### src/rtl/io_responder_if.sv
// CPU-side IN/OUT handshake bundle between the CPU and io_responder.
// The master modport is the CPU and the slave modport is the peripheral.
interface io_responder_if #(
    parameter int unsigned DATA_WIDTH = 32
) ();
    logic                  io_req;
    logic [1:0]            io_ctrl;
    logic [DATA_WIDTH-1:0] wr_data;
    logic [DATA_WIDTH-1:0] rd_data;
    logic                  io_busy;
    logic                  io_done;

    modport master (
        output io_req,
        output io_ctrl,
        output wr_data,
        input  rd_data,
        input  io_busy,
        input  io_done
    );

    modport slave (
        input  io_req,
        input  io_ctrl,
        input  wr_data,
        output rd_data,
        output io_busy,
        output io_done
    );
endinterface

### src/rtl/io_responder.sv
// Peripheral end of the CPU IN/OUT port: IN waits for a button press and returns the switches,
// OUT converts the value to BCD digits. Define IO_DEBOUNCE_EN to debounce the button.
module io_responder #(
    parameter int unsigned DATA_WIDTH      = 32,
    parameter int unsigned SW_WIDTH        = 4,
    parameter int unsigned DEBOUNCE_CYCLES = 50000
) (
    input  logic                clk,
    input  logic                reset,
    io_responder_if.slave       bus,
    input  logic [SW_WIDTH-1:0] sw_in,
    input  logic                button,
    output logic [3:0]          unidade,
    output logic [3:0]          dezena,
    output logic [3:0]          centena,
    output logic                ovf
);

    if (SW_WIDTH > 10 || SW_WIDTH > DATA_WIDTH || DATA_WIDTH < 10 || DEBOUNCE_CYCLES == 0)
    begin : gBadParams
        $error("io_responder: unsupported parameter combination");
    end

    typedef enum logic [1:0] {
        Idle,
        WaitBtn,
        Convert,
        Done
    } stateT;

    localparam logic [1:0] CtrlIn  = 2'b01;
    localparam logic [1:0] CtrlOut = 2'b10;

    stateT                 stateQ, stateD;
    logic [9:0]            binQ, binD;
    logic [10:0]           bcdQ, bcdD;
    logic [3:0]            bitCntQ, bitCntD;
    logic [11:0]           digitsQ, digitsD;
    logic [DATA_WIDTH-1:0] rdDataQ, rdDataD;
    logic                  ovfQ, ovfD;

    logic                  btnMeta, btnSync, btnLevel, btnPrev, btnRise;
    logic                  overRange;
    logic [9:0]            satVal;
    logic [11:0]           bcdShift;

    // ---------------------------------------------------------------- button path
    always_ff @(posedge clk or posedge reset) begin
        if (reset) begin
            btnMeta <= 1'b0;
            btnSync <= 1'b0;
        end else begin
            btnMeta <= button;
            btnSync <= btnMeta;
        end
    end

`ifdef IO_DEBOUNCE_EN
    localparam int unsigned DebWidth = $clog2(DEBOUNCE_CYCLES + 1);

    logic [DebWidth-1:0] debCnt;
    logic                btnDeb;

    // The new level must survive a full count while still differing before it is taken.
    always_ff @(posedge clk or posedge reset) begin
        if (reset) begin
            debCnt <= '0;
            btnDeb <= 1'b0;
        end else if (btnSync != btnDeb) begin
            if (debCnt == DebWidth'(DEBOUNCE_CYCLES)) begin
                btnDeb <= btnSync;
                debCnt <= '0;
            end else begin
                debCnt <= debCnt + 1'b1;
            end
        end else begin
            debCnt <= '0;
        end
    end

    assign btnLevel = btnDeb;
`else
    assign btnLevel = btnSync;
`endif

    always_ff @(posedge clk or posedge reset) begin
        if (reset) begin
            btnPrev <= 1'b0;
        end else begin
            btnPrev <= btnLevel;
        end
    end

    assign btnRise = btnLevel & ~btnPrev;

    // ---------------------------------------------------------------- double dabble step
    function automatic logic [3:0] add3(input logic [3:0] d);
        return (d >= 4'd5) ? d + 4'd3 : d;
    endfunction

    // Hundreds never exceeds 4 before the final shift, so it needs neither adjust nor a 4th bit.
    assign bcdShift  = {bcdQ[10:8], add3(bcdQ[7:4]), add3(bcdQ[3:0]), binQ[9]};
    assign overRange = bus.wr_data > DATA_WIDTH'(999);
    assign satVal    = overRange ? 10'd999 : bus.wr_data[9:0];

    // ---------------------------------------------------------------- FSM
    always_comb begin
        stateD  = stateQ;
        binD    = binQ;
        bcdD    = bcdQ;
        bitCntD = bitCntQ;
        digitsD = digitsQ;
        rdDataD = rdDataQ;
        ovfD    = ovfQ;

        unique case (stateQ)
            Idle: begin
                if (bus.io_req) begin
                    if (bus.io_ctrl == CtrlIn) begin
                        stateD = WaitBtn;
                    end else if (bus.io_ctrl == CtrlOut) begin
                        binD    = satVal;
                        bcdD    = '0;
                        bitCntD = '0;
                        ovfD    = overRange;
                        stateD  = Convert;
                    end else begin
                        stateD = Done;
                    end
                end
            end
            WaitBtn: begin
                if (btnRise) begin
                    rdDataD = DATA_WIDTH'(sw_in);
                    stateD  = Done;
                end
            end
            Convert: begin
                binD    = {binQ[8:0], 1'b0};
                bcdD    = bcdShift[10:0];
                bitCntD = bitCntQ + 4'd1;
                if (bitCntQ == 4'd9) begin
                    digitsD = bcdShift;
                    stateD  = Done;
                end
            end
            Done: begin
                stateD = Idle;
            end
            default: begin
                stateD = Idle;
            end
        endcase
    end

    always_ff @(posedge clk or posedge reset) begin
        if (reset) begin
            stateQ  <= Idle;
            binQ    <= '0;
            bcdQ    <= '0;
            bitCntQ <= '0;
            digitsQ <= '0;
            rdDataQ <= '0;
            ovfQ    <= 1'b0;
        end else begin
            stateQ  <= stateD;
            binQ    <= binD;
            bcdQ    <= bcdD;
            bitCntQ <= bitCntD;
            digitsQ <= digitsD;
            rdDataQ <= rdDataD;
            ovfQ    <= ovfD;
        end
    end

    assign bus.rd_data = rdDataQ;
    assign bus.io_busy = (stateQ != Idle);
    assign bus.io_done = (stateQ == Done);
    assign centena     = digitsQ[11:8];
    assign dezena      = digitsQ[7:4];
    assign unidade     = digitsQ[3:0];
    assign ovf         = ovfQ;

endmodule

### src/flat_wrapper.sv
// flat-port wrapper written by rule: the top's interface ports become plain ports
module io_responder_flat 
#(
    parameter int unsigned DATA_WIDTH      = 32,
    parameter int unsigned SW_WIDTH        = 4,
    parameter int unsigned DEBOUNCE_CYCLES = 50000
)
  (clk, reset, sw_in, button, unidade, dezena, centena, ovf, bus_io_req, bus_io_ctrl, bus_wr_data, bus_rd_data, bus_io_busy, bus_io_done);
  io_responder_if #(.DATA_WIDTH(DATA_WIDTH)) bus_i ();
  input  logic clk;
  input  logic reset;
  input  logic [SW_WIDTH-1:0] sw_in;
  input  logic button;
  output logic [3:0] unidade;
  output logic [3:0] dezena;
  output logic [3:0] centena;
  output logic ovf;
  input wire logic [$bits(bus_i.io_req)-1:0] bus_io_req;
  input wire logic [$bits(bus_i.io_ctrl)-1:0] bus_io_ctrl;
  input wire logic [$bits(bus_i.wr_data)-1:0] bus_wr_data;
  output wire logic [$bits(bus_i.rd_data)-1:0] bus_rd_data;
  output wire logic [$bits(bus_i.io_busy)-1:0] bus_io_busy;
  output wire logic [$bits(bus_i.io_done)-1:0] bus_io_done;
  assign bus_i.io_req = bus_io_req;
  assign bus_i.io_ctrl = bus_io_ctrl;
  assign bus_i.wr_data = bus_wr_data;
  assign bus_rd_data = bus_i.rd_data;
  assign bus_io_busy = bus_i.io_busy;
  assign bus_io_done = bus_i.io_done;
  io_responder #(.DATA_WIDTH(DATA_WIDTH), .SW_WIDTH(SW_WIDTH), .DEBOUNCE_CYCLES(DEBOUNCE_CYCLES)) u_core (.clk(clk), .reset(reset), .bus(bus_i), .sw_in(sw_in), .button(button), .unidade(unidade), .dezena(dezena), .centena(centena), .ovf(ovf));
endmodule
### config.mk
export PLATFORM = ihp-sg13g2
export DESIGN_NAME = io_responder_flat
export DESIGN_NICKNAME = d
export VERILOG_FILES = /design/src/rtl/io_responder_if.sv /design/src/rtl/io_responder.sv /design/src/flat_wrapper.sv
export SDC_FILE = /design/constraint.sdc
export NUM_CORES = 1
export LEC_CHECK = 0
export BUFFER_PORTS_ARGS = -buffer_cell sg13g2_buf_2
export CORE_ASPECT_RATIO = 1.5
export CORE_UTILIZATION = 40
export DETAILED_ROUTE_END_ITERATION = 8
export PLACE_DENSITY = 0.75
export RECOVER_POWER = 50
export SETUP_SLACK_MARGIN = 0.5
export SYNTH_ARGS = -nofsm -noshare
export SYNTH_HDL_FRONTEND = slang
export SYNTH_SLANG_ARGS = --single-unit
### constraint.sdc
create_clock -name clk -period 2.3 [get_ports clk]
set_clock_uncertainty 0.15 [all_clocks]
set_input_delay 0.115 -clock clk [delete_from_list [all_inputs] [get_ports clk]]
set_output_delay 0.115 -clock clk [all_outputs]
set_load 0.03 [all_outputs]
Word level (Yosys, flattened, before mapping)
Cells that the tools add are included.

Register bits: 47. Word-level logic and storage cells: 59. Input port bits: 42. Output and inout port bits: 47.

Magnitude comparators: 3. Equality and inequality tests: 11. $add $sub $neg: 3. Reduce and logical (&&, ||, !) cells: 8. Muxes and demuxes: 21. Bitwise logic cells: 3.

Operators with widths (number): 2-to-1 mux 10 bit (4); 2-to-1 mux 11 bit (3); > comparator 32 x 10 -> 1 bit, second input constant (1); case mux 11 bit (2 select lines) (1); 2-to-1 mux 4 bit (5); case mux 10 bit (2 select lines) (1); adder 4 x 2 -> 4 bit, second input constant (2); >= comparator 4 x 3 -> 1 bit, second input constant (2); 2-to-1 mux 2 bit (4); case mux 2 bit (4 select lines) (1); case mux 4 bit (2 select lines) (1); AND reduction 4 bit (2); equality test 2 bit, second input constant (3); inequality test 2 x 1 -> 1 bit, second input constant (3); adder 4 x 1 -> 4 bit, second input constant (1); equality test 2 x 1 -> 1 bit, second input constant (2); equality test 4 bit, second input constant (1); inequality test 2 bit, second input constant (2); AND reduction 2 bit (2); nonzero test 2 bit (2); AND reduction 3 bit (1); zero test 2 bit (1); inverter 1 bit (2); bitwise AND 1 bit (1); 2-to-1 mux 1 bit (1).

Longest topological paths before layout
Gate-level depths: netlist (run 1).

Word-level depth: 6. Mapped depth: 7. Mapped depth without buffers: 4.

Worst setup path after synthesis (run 1)
Ideal clock, no wire load.

Path type: register -> register. From: register u_core.stateQ[0]. To: register u_core.binQ[6]. Required time: 2.021 ns. Stages on the path, launching flop included: 7. Period minus slack after synthesis: 1.173 ns. Buffers on the path: 2. Slack: 1.127 ns. Setup time: 0.129 ns. Data arrival time: 0.894 ns. Path through: dfrbpq_1 > or2_1 > buf_1 > or2_1 > buf_1 > and2_1 > o21ai_1.

Longest elaborated chain between the ends: 3. Elaborated cells between the ends (all ways): 8. Classes of those cells: eq/ne (4); mux (1); reduce/logical (3).

RTL lines: start, declared (RTL line io_responder.sv:34) `stateT stateQ, stateD;`; start signal, assigned (RTL line io_responder.sv:158) `stateQ <= Idle;`; start signal, assigned (RTL line io_responder.sv:166) `stateQ <= stateD;`; zero test 2 bit / equality test 2 bit (equally long branches) (RTL line io_responder.sv:116) `unique case (stateQ)`; inequality test 2 bit (no line) (tied with other cells); AND reduction 4 bit (no line); end signal, assigned (RTL line io_responder.sv:167) `binQ <= binD;`; end, declared (RTL line io_responder.sv:35) `logic [9:0] binQ, binD;`.

Several ways; a longest one is shown, not always the timed one. A chain may end at the register's enable or synchronous reset.

Worst setup path after layout (run 1)
From: input bus_io_req. To: register u_core.binQ[5].

Longest elaborated chain between the ends: 2.

RTL lines: start, declared (RTL line flat_wrapper.sv:18) `input wire logic [$bits(bus_i.io_req)-1:0] bus_io_req;`; inequality test 2 bit (no line); AND reduction 4 bit (no line).

No other way between the ends.

==> impl_metrics.env, run 1 <==
export IMPL_p_leak_uw=0.3547
export IMPL_drt_antenna_violating_nets=0
export IMPL_hp_class="in2reg"
export IMPL_cts_tree="done"
export IMPL_critPathMaxFanout=8
export IMPL_synth_seq_cells=47
export IMPL_stdcell_area_um2=5233
export IMPL_worstPathBufferInverterCount=4
export IMPL_dp_hpwl_mm=6.762
export IMPL_num_rows=33
export IMPL_nFillCells=615
export IMPL_synthTopCellsByCount="dfrbpq_1, o21ai_1, buf_1, nor2_1, nand2_1"
export IMPL_routed_wl_mm=8.699
export IMPL_power_per_cell_area_nw_per_um2=558.0
export IMPL_post_route_period_util_pct=66.99
export IMPL_syn_instance_count=253
export IMPL_final_hold_viol_count=0
export IMPL_setup_tns_ns=0
export IMPL_slew_headroom_pct=84.38
export IMPL_synth_cell_area_um2=4295
export IMPL_cts_max_level=3
export IMPL_required_ns=2.26
export IMPL_io_pins=89
export IMPL_dr_wl_metal4_um=207
export IMPL_status="complete, no violations"
export IMPL_drcViolationCount=0
export IMPL_arrival_ns=1.50
export IMPL_r2r_start="u_core.stateQ[1]$_DFFE_PP0P_"
export IMPL_r2r_end="u_core.digitsQ[3]$_DFFE_PP0P_"
export IMPL_grt_usage_pct=6.425
export IMPL_die_area_um2=19360
export IMPL_irDropWorstVdd_mv=2.613
export IMPL_cts_sinks=47
export IMPL_synth_avg_cell_area_um2=16.98
export IMPL_areaGrowthSynthToFinish_pct=21.84
export IMPL_rsz0062_at_grt="no"
export IMPL_final_core_util_pct=49.94
export IMPL_crit_type="in2reg"
export IMPL_clk_root_buffer_cell="buf_4"
export IMPL_drive_gt1_share_pct=17.15
export IMPL_synth_warnings=1
export IMPL_place_area_um2=4866
export IMPL_initial_core_util_pct=40.99
export IMPL_final_max_slew_viol_count=0
export IMPL_cts_setup_buffers=0
export IMPL_setup_viol=0
export IMPL_yosysMostFrequentCell="dfrbpq_1"
export IMPL_firstDrtPassIters=4
export IMPL_cpMostUsedCell="buf_1"
export IMPL_routed_via_density=5.733
export IMPL_port_buffers=60
export IMPL_core_um2=10480
export IMPL_diodes=0
export IMPL_drv_fanout=0
export IMPL_die_w_um=119.6
export IMPL_clk_pin_slew_ns=0.05
export IMPL_cp_start_kind="primary input"
export IMPL_max_freq_mhz=649.1
export IMPL_worstSetupEndpointType="flip-flop"
export IMPL_rrSetupSlack_ns=0.76
export IMPL_period_needed_ns=1.541
export IMPL_synth_cell_type_count=26
export IMPL_crit_path_start="bus_io_req"
export IMPL_drtIter0Drc=107
export IMPL_ys_top_cells_by_area="dfrbpq_1, o21ai_1, buf_1"
export IMPL_cts_made_buffers=9
export IMPL_yosysSeqAreaShare_pct=53.62
export IMPL_grt_max_degree=9
export IMPL_die_y_um=161.9
export IMPL_grt_pass1_vias=2023
export IMPL_overflow=0
export IMPL_place_gp_congestion=0.6003
export IMPL_path_cells="dlygate4sd3_1, buf_2, nand3b_1, a21o_1, buf_1, buf_1, a22oi_1, o21ai_1"
export IMPL_worstHoldPathCells=4
export IMPL_antenna_found_initial=0
export IMPL_max_cap_viol_count=0
export IMPL_max_stage_delay_ns=0.35
export IMPL_crit_cells=8
export IMPL_layout_nets=387
export IMPL_post_drt_wl_per_cell_um=25.29
export IMPL_synth_top_cell_by_area="dfrbpq_1"
export IMPL_reg2regPathDepth=5
export IMPL_cp_endpoint="u_core.binQ[5]$_DFFE_PP0P_"
export IMPL_synth_top_area_share_pct=53.62
export IMPL_critPathTopFamily="buffers and inverters"
export IMPL_tap_cells=0
export IMPL_wl_metal3_mm=3.779
export IMPL_via_count=1972
export IMPL_clockBufferDepth=2
export IMPL_worst_pin_slew_ns=0.3917
export IMPL_drt_metal2_wl_mm=4.712
export IMPL_grt_pass1_wl_mm=13.56
export IMPL_ys_flop_type="dfrbpq_1"
export IMPL_cp_slowest_cell="dlygate4sd3_1"
export IMPL_clkLatencyLatePin_ns=0.23
worst min-delay path, cell delays in order:
cell and delay (ns):
buf_2 0.06, nand2b_1 0.06, a21oi_1 0.09, o21ai_1 0.06
how the worst min path moves through the flow:
stage / startpoint / to / slack, ns
after detailed placement: u_core.btnMeta$_DFF_PP0_ / u_core.btnLevel$_DFF_PP0_ / 0.04
final: bus_io_ctrl[1] / u_core.stateQ[0]$_DFFE_PP0P_ / 0.03
after global routing: bus_io_ctrl[1] / u_core.stateQ[0]$_DFFE_PP0P_ / 0.04
after global placement: u_core.btnMeta$_DFF_PP0_ / u_core.btnLevel$_DFF_PP0_ / 0.03
after floorplan: button / u_core.btnMeta$_DFF_PP0_ / -0.003
after CTS: bus_io_ctrl[0] / u_core.stateQ[1]$_DFFE_PP0P_ / 0.02
kinds of logic after synthesis:
| family | after synthesis | synth area share, % |
|---|---|---|
| AO/OA/AOI/OAI | 66 | 14.82 |
| XOR/XNOR | 4 | 1.352 |
| buffers and inverters | 48 | 7.986 |
| flip-flops | 47 | 53.62 |
| multiplexers | 10 | 4.225 |
| other | 1 | 0.1690 |
| AND/OR/NAND/NOR | 77 | 17.83 |
state kept, by name, indices dropped and copies added (netlist names):
| register | cells |
|---|---|
| u_core.btnLevel | 1 |
| u_core.ovf | 1 |
| u_core.digitsQ | 12 |
| u_core.bitCntQ | 4 |
| u_core.bcdQ | 11 |
| u_core.binQ | 10 |
| u_core.btnMeta | 1 |
| u_core.stateQ | 2 |
| u_core.btnPrev | 1 |
| u_core.bus.rd_data | 4 |
layout by cell type, fill, tap and decap left out, types with 5 or more instances in the layout:
master,n
nand2_1,14
buf_1,35
a22oi_1,13
tielo,28
dlygate4sd3_1,16
and2_1,10
nand3b_1,8
o21ai_1,40
buf_4,9
nor4_2,6
nand2b_1,5
mux2_1,10
buf_2,43
dfrbpq_1,47
inv_1,9
a21oi_1,9
nor2_1,17
routing by layer:
metal	vias up	part of all wire (%)	GRT usage, %
Metal1	1046	-	-
Metal2	891	54	17.21
Metal3	35	43	9.373
Metal4	0	2.4	0
Metal5	-	0	0
layout make-up:
| cell class | count | area, µm² | share of cell area [%] |
|---|---|---|---|
| clock buffer | 9 | 130.6 | 2.497 |
| clock inverter | 1 | 5.443 | 0.1040 |
| inverter | 8 | 43.55 | 0.8322 |
| multi-input combinational | 157 | 1642 | 31.38 |
| sequential | 47 | 2302 | 44.00 |
| tie | 28 | 203.2 | 3.883 |
| timing repair buffer | 94 | 905.4 | 17.30 |
report_power, final:
group | switching [µW] | internal, µW
logic | 550 | 350
clock network | 170 | 145
registers | 152 | 1550
per-stage QoR:
| step | hold WS (ns) | power, µW | worst slack (ns) | instances |
|---|---|---|---|---|
| global route | 0.03552 | 3090 | 0.6349 | 344 |
| detailed placement | 0.03621 | 2632 | 0.7767 | 318 |
| finish | 0.03041 | 2920 | 0.7593 | 344 |
| CTS | 0.02301 | 2964 | 0.7346 | 344 |
| floorplan | -0.002770 | 2352 | 1.006 | 280 |
| global placement | 0.03449 | 2610 | 0.8286 | 318 |
timing repair:
item                       in CTS  in global routing
hold endpoints to repair       17                  0
resized for setup               0                  0
hold buffers                   16                  0
setup endpoints to repair       0                  0
Power figures use the tool's default switching activity.
==> run 2, diff against run 1 <==
--- a/config.mk
+++ b/config.mk
@@ -5,11 +5,12 @@
 export SDC_FILE = /design/constraint.sdc
 export NUM_CORES = 1
 export LEC_CHECK = 0
+export ABC_AREA = 1
 export BUFFER_PORTS_ARGS = -buffer_cell sg13g2_buf_2
 export CORE_ASPECT_RATIO = 1.5
 export CORE_UTILIZATION = 40
 export DETAILED_ROUTE_END_ITERATION = 8
-export PLACE_DENSITY = 0.75
+export PLACE_DENSITY = 0.77
 export RECOVER_POWER = 50
 export SETUP_SLACK_MARGIN = 0.5
 export SYNTH_ARGS = -nofsm -noshare
==> constraint.sdc (replaced) <==
create_clock -name clk -period 1.3 [get_ports clk]
set_clock_uncertainty 0.15 [all_clocks]
set_input_delay 0.065 -clock clk [delete_from_list [all_inputs] [get_ports clk]]
set_output_delay 0.065 -clock clk [all_outputs]
set_load 0.03 [all_outputs]
==> run 2 against run 1 <==
Against the previous run: combinational power grew to 3.1 times the previous value; power grew 120%; clock-buffer cell count grew 6; register-to-register slack lost 0.58 ns; sequential power grew 79%; critical path depth shrank 1; die area grew 1.3%.
==> impl_metrics.env, run 2 <==
export IMPL_status="complete, no violations"
export IMPL_drt_antenna_violating_nets=0
export IMPL_layout_nets=481
export IMPL_largest_register="u_core.digitsQ"
export IMPL_cts_tree="done"
export IMPL_port_buffers=60
export IMPL_tap_cells=0
export IMPL_yosysMostFrequentCell="nand2_1"
export IMPL_crit_path_start="u_core.stateQ[1]$_DFFE_PP0P_"
export IMPL_slew_headroom_pct=91.12
export IMPL_via_count=2285
export IMPL_die_y_um=163
export IMPL_clkLatencyLatePin_ns=0.23
export IMPL_cts_made_buffers=9
export IMPL_worst_pin_slew_ns=0.2227
export IMPL_required_ns=1.25
export IMPL_rsz0062_at_grt="yes"
export IMPL_period_needed_ns=1.117
export IMPL_drcViolationCount=0
export IMPL_irDropWorstVdd_mv=15.16
export IMPL_routed_via_density=5.146
export IMPL_critPathMaxFanout=5
export IMPL_synth_warnings=1
export IMPL_synthTopCellsByCount="nand2_1, dfrbpq_1, nor2_1, buf_1, inv_1"
export IMPL_synth_seq_cells=47
export IMPL_mostFrequentLayoutCells="nand2_1, buf_2, buf_1"
export IMPL_num_rows=33
export IMPL_grt_usage_pct=6.805
export IMPL_synth_cell_area_um2=4369
export IMPL_clockBufferDepth=2
export IMPL_p_leak_uw=0.3195
export IMPL_drive_gt1_share_pct=37.84
export IMPL_largest_register_ffs=12
export IMPL_synth_top_cell_by_area="dfrbpq_1"
export IMPL_grt_pass1_wl_mm=14.85
export IMPL_arrival_ns=1.07
export IMPL_initial_core_util_pct=41.23
export IMPL_die_area_um2=19610
export IMPL_post_route_period_util_pct=85.96
export IMPL_antenna_found_initial=0
export IMPL_reg_top3="u_core.digitsQ x12, u_core.bcdQ x11, u_core.binQ x10"
export IMPL_synth_top_area_share_pct=52.70
export IMPL_final_core_util_pct=60.86
export IMPL_setup_tns_ns=0
export IMPL_core_um2=10600
export IMPL_grt_max_degree=9
export IMPL_r2r_start="u_core.stateQ[1]$_DFFE_PP0P_"
export IMPL_dp_hpwl_mm=6.721
export IMPL_diodes=0
export IMPL_layout_commonest_cell="nand2_1"
export IMPL_crit_type="reg2reg"
export IMPL_ys_flop_type="dfrbpq_1"
export IMPL_drv_fanout=0
export IMPL_synth_cell_type_count=23
export IMPL_hp_class="in2reg"
export IMPL_setup_viol=0
export IMPL_power_per_cell_area_nw_per_um2=1009
export IMPL_r2r_end="u_core.digitsQ[4]$_DFFE_PP0P_"
export IMPL_firstDrtPassIters=4
export IMPL_syn_instance_count=295
export IMPL_grt_pass1_vias=2370
export IMPL_yosysSeqAreaShare_pct=52.70
export IMPL_final_max_slew_viol_count=0
export IMPL_ys_top_cells_by_area="dfrbpq_1, nand2_1, nor2_1"
export IMPL_io_pins=89
export IMPL_worstSetupEndpointType="flip-flop"
export IMPL_cp_start_kind="flip-flop"
export IMPL_clk_pin_slew_ns=0.04
export IMPL_final_hold_viol_count=0
export IMPL_post_drt_wl_per_cell_um=22.27
export IMPL_routed_wl_mm=9.888
export IMPL_cts_max_level=3
export IMPL_cts_sinks=47
export IMPL_cp_endpoint="u_core.digitsQ[4]$_DFFE_PP0P_"
export IMPL_max_freq_mhz=894.9
export IMPL_place_gp_congestion=0.6190
export IMPL_die_w_um=120.3
export IMPL_reg2regPathDepth=7
export IMPL_areaGrowthSynthToFinish_pct=47.63
export IMPL_rrSetupSlack_ns=0.18
export IMPL_clk_root_buffer_cell="buf_4"
export IMPL_synth_avg_cell_area_um2=14.81
export IMPL_drtIter0Drc=116
export IMPL_max_cap_viol_count=0
export IMPL_overflow=0
[run 2: critical path, cell delays in order (launching register included)]
cell,delay (ns)
dfrbpq_2,0.21
inv_4,0.03
nor2_2,0.10
inv_2,0.06
nor2_2,0.08
buf_8,0.12
buf_16,0.08
mux2_2,0.16
[run 2: worst min-delay path by stage]
stage                               from                             to  slack (ns)  depth (start not counted)
after floorplan                   button       u_core.btnMeta$_DFF_PP0_       -0.05                          0
after global placement            button       u_core.btnMeta$_DFF_PP0_       0.007                          1
after detailed placement          button       u_core.btnMeta$_DFF_PP0_       0.006                          1
after CTS                          reset  u_core.digitsQ[4]$_DFFE_PP0P_       0.007                          3
after global routing      bus_io_ctrl[1]   u_core.stateQ[1]$_DFFE_PP0P_        0.04                          5
final                     bus_io_ctrl[1]   u_core.stateQ[1]$_DFFE_PP0P_        0.03                          5
[run 2: cells by family after synthesis]
| logic type | share of synthesized area, % |
|---|---|
| compound gates | 8.802 |
| xor+xnor | 1.329 |
| buf+inv | 9.967 |
| flops | 52.70 |
| mux | 3.945 |
| other cells | 0.1661 |
| simple gates | 23.09 |
[run 2: timing repair]
item | in CTS | in global routing
cloned | 0 | 0
hold endpoints to repair | 17 | 0
pin swaps | 26 | 16
setup endpoints to repair | 46 | 58
hold buffers | 17 | 0
setup buffers | 36 | 8
resized for setup | 49 | 70
[run 2: power by group]
part / internal [µW] / total (µW) / switching (µW)
clock network: 309 / 627 / 318
logic: 1430 / 2830 / 1400
registers: 2810 / 3050 / 237
[run 2: cell type report]
class	instances	area, µm²
Clock inverter	1	5.443
Tie cell	28	203.2
Clock buffer	15	174.2
Sequential cell	47	2335
Fill cell	522	4148
Timing Repair Buffer	141	1776
Inverter	27	194.1
Multi-Input combinational cell	185	1762
[run 2: per-layer routing]
metal | vias up | GRT usage (%) | part of all wire (%) | routed length (µm)
Metal1 | 1204 | - | - | -
Metal5 | - | 0 | 0 | 0
Metal4 | 0 | 0.3560 | 5.7 | 564
Metal3 | 81 | 9.972 | 39 | 3866
Metal2 | 1000 | 17.75 | 55 | 5457
[run 2: metrics by stage]
step / std cells / hold WS (ns) / instance area (µm²) / total power (µW) / setup slack (ns)
after floorplan: 322 / -0.05277 / 4634 / 4268 / 0.2552
after global placement: 367 / 0.006683 / 5037 / 4683 / 0.1615
after detailed placement: 367 / 0.005935 / 5037 / 4741 / 0.1536
after CTS: 436 / 0.006612 / 6009 / 5964 / 0.2090
after global routing: 444 / 0.03556 / 6450 / 6849 / 0.1331
final: 444 / 0.03193 / 6450 / 6508 / 0.1825
==> run 3, diff against run 2 <==
--- a/config.mk
+++ b/config.mk
@@ -8,6 +8,7 @@
 export ABC_AREA = 1
 export BUFFER_PORTS_ARGS = -buffer_cell sg13g2_buf_2
 export CORE_ASPECT_RATIO = 1.5
+export CORE_MARGIN = 17
 export CORE_UTILIZATION = 40
 export DETAILED_ROUTE_END_ITERATION = 8
 export PLACE_DENSITY = 0.77
==> run 3 against run 2 <==
Against the previous run: sequential cell count is the same; maximum frequency increased by 5.1%; sequential share of layout area increased by 0.88 points; routed wire length fell by 1.8%; combinational power shrank 5%; final cell count fell by 0.23%; die area fell by 1.4%; critical path type unchanged; largest cell class unchanged; highest routed layer unchanged.
==> impl_metrics.env, run 3 (synthesis results as in run 2) <==
export IMPL_grtUsagemetal3_pct=9.598
export IMPL_worst_pin_slew_ns=0.2504
export IMPL_cp_start_kind="flip-flop"
export IMPL_cts_tree="done"
export IMPL_worstSetupEndpointType="flip-flop"
export IMPL_final_max_slew_viol_count=0
export IMPL_p_leak_uw=0.3185
export IMPL_clockBufferDepth=2
export IMPL_grt_usage_pct=6.917
export IMPL_drt_antenna_violating_nets=0
export IMPL_setup_tns_ns=0
export IMPL_largest_register_ffs=12
export IMPL_firstDrtPassIters=4
export IMPL_layout_commonest_cell="nand2_1"
export IMPL_layout_nets=480
export IMPL_cts_max_level=3
export IMPL_place_gp_congestion=0.6292
export IMPL_drtIter0Drc=104
export IMPL_period_needed_ns=1.064
export IMPL_grt_pass1_wl_mm=14.80
export IMPL_grtUsagemetal2_pct=18.75
export IMPL_register_area_um2=2332
export IMPL_core_um2=10600
export IMPL_slew_headroom_pct=90.01
export IMPL_drt_metal2_wl_mm=5.444
export IMPL_clk_root_buffer_cell="buf_4"
export IMPL_hold_ws_ns=0.004684
export IMPL_num_rows=33
export IMPL_overflow=0
export IMPL_post_route_period_util_pct=81.81
export IMPL_r2r_start="u_core.stateQ[1]$_DFFE_PP0P_"
export IMPL_status="complete, no violations"
export IMPL_dp_hpwl_mm=6.809
export IMPL_power_per_cell_area_nw_per_um2=1011
export IMPL_critPathMaxFanout=4
export IMPL_diodes=0
export IMPL_post_drt_wl_per_cell_um=21.92
export IMPL_crit_path_start="u_core.stateQ[1]$_DFFE_PP0P_"
export IMPL_crit_type="reg2reg"
export IMPL_die_area_um2=19330
export IMPL_tap_cells=0
export IMPL_mostFrequentLayoutCells="nand2_1, buf_2, buf_1"
export IMPL_max_stage_delay_ns=0.23
export IMPL_worstPathBufferInverterCount=3
export IMPL_areaGrowthSynthToFinish_pct=43.90
export IMPL_cp_slowest_cell="dfrbpq_2"
export IMPL_holdCritStartpoint="bus_io_req"
export IMPL_wl_metal3_mm=3.838
export IMPL_die_w_um=119.3
export IMPL_arrival_ns=1.03
export IMPL_grtUsagemetal4_pct=0.3852
export IMPL_critPathTopFamily="flip-flops"
export IMPL_io_pins=89
export IMPL_cts_made_buffers=9
export IMPL_clkLatencyLatePin_ns=0.23
export IMPL_busiest_layer="Metal2"
export IMPL_max_freq_mhz=940.2
export IMPL_dr_wl_metal4_um=428
export IMPL_drv_fanout=0
export IMPL_cpMostUsedCell="nor2_2"
export IMPL_ctsHoldBuffers=18
export IMPL_die_y_um=162
export IMPL_largest_register="u_core.digitsQ"
export IMPL_reg_top3="u_core.digitsQ x12, u_core.bcdQ x11, u_core.binQ x10"
export IMPL_final_hold_viol_count=0
export IMPL_hp_class="in2reg"
export IMPL_port_buffers=60
export IMPL_rsz0062_at_grt="yes"
export IMPL_routed_wl_mm=9.711
export IMPL_path_cells="inv_4, nor2_2, inv_2, nor2_2, buf_2, mux2_2"
export IMPL_via_count=2210
export IMPL_antenna_found_initial=0
export IMPL_multiInputGateArea_um2=1755
export IMPL_drive_gt1_share_pct=35.44
export IMPL_routed_via_density=4.989
export IMPL_grt_pass1_vias=2330
export IMPL_irDropWorstVdd_mv=6.963
export IMPL_cts_sinks=47
export IMPL_nFillCells=556
export IMPL_required_ns=1.26
export IMPL_setup_viol=0
export IMPL_max_cap_viol_count=0
export IMPL_drcViolationCount=0
export IMPL_clk_pin_slew_ns=0.05
export IMPL_grt_max_degree=9
export IMPL_initial_core_util_pct=41.23
==> run 3: area by class of cell <==
| cell class | count | area share, % |
|---|---|---|
| repair buffers | 140 | 26.06 |
| multi-input cells | 185 | 27.91 |
| flip-flops and latches | 47 | 37.09 |
| inverters | 27 | 2.857 |
| clock buffers | 15 | 2.771 |
| clock inverters | 1 | 0.08658 |
| tie cells | 28 | 3.232 |
==> run 3: report_power, final <==
| group | switching [µW] | internal (µW) |
|---|---|---|
| clock network | 312 | 308 |
| registers | 239 | 2810 |
| logic | 1350 | 1330 |
==> run 3: worst reg2reg max path, delay by kind of cell (launching register included) <==
family	cells	stage delay, ns
DFF	1	0.23
and+or+nand+nor	2	0.18
buffers and inverters	3	0.22
muxes	1	0.18
==> run 3: per-layer routing <==
layer	part of all wire [%]	up-vias
Metal4	4.4	0
Metal1	-	1201
Metal2	56	948
Metal5	0	-
Metal3	40	61
==> run 3: path summary, 6_finish.rpt <==
path / endpoint / slack (ns) / cells after the start
setup / recovery: u_core.digitsQ[7]$_DFFE_PP0P_ / 0.24 / 6
hold / removal: u_core.stateQ[1]$_DFFE_PP0P_ / 0.005 / 5
setup reg to reg: u_core.digitsQ[7]$_DFFE_PP0P_ / 0.24 / 6
hold reg to reg: u_core.btnLevel$_DFF_PP0_ / 0.05 / 0
max in group asynchronous: u_core.digitsQ[1]$_DFFE_PP0P_ / 0.39 / 4
min in group asynchronous: u_core.stateQ[1]$_DFFE_PP0P_ / 0.09 / 3
==> run 3: per-stage QoR <==
stage	power, µW	util [%]	cell area, µm²	setup WS, ns	instances
floorplan	4268	-	4634	0.2552	322
global placement	4697	47.68	5053	0.2278	369
detailed placement	4761	47.68	5053	0.2003	369
CTS	5978	56.81	6020	0.2535	428
global route	6725	59.32	6287	0.1821	443
finish	6357	59.32	6287	0.2364	443
==> run 3: repair_timing <==
action                                  4_1_cts  5_1_grt
endpoints found under the setup margin       47       55
hold endpoints to repair                     19        1
pin swaps                                    20       13
setup buffers                                25       15
gates resized for setup                      53       45
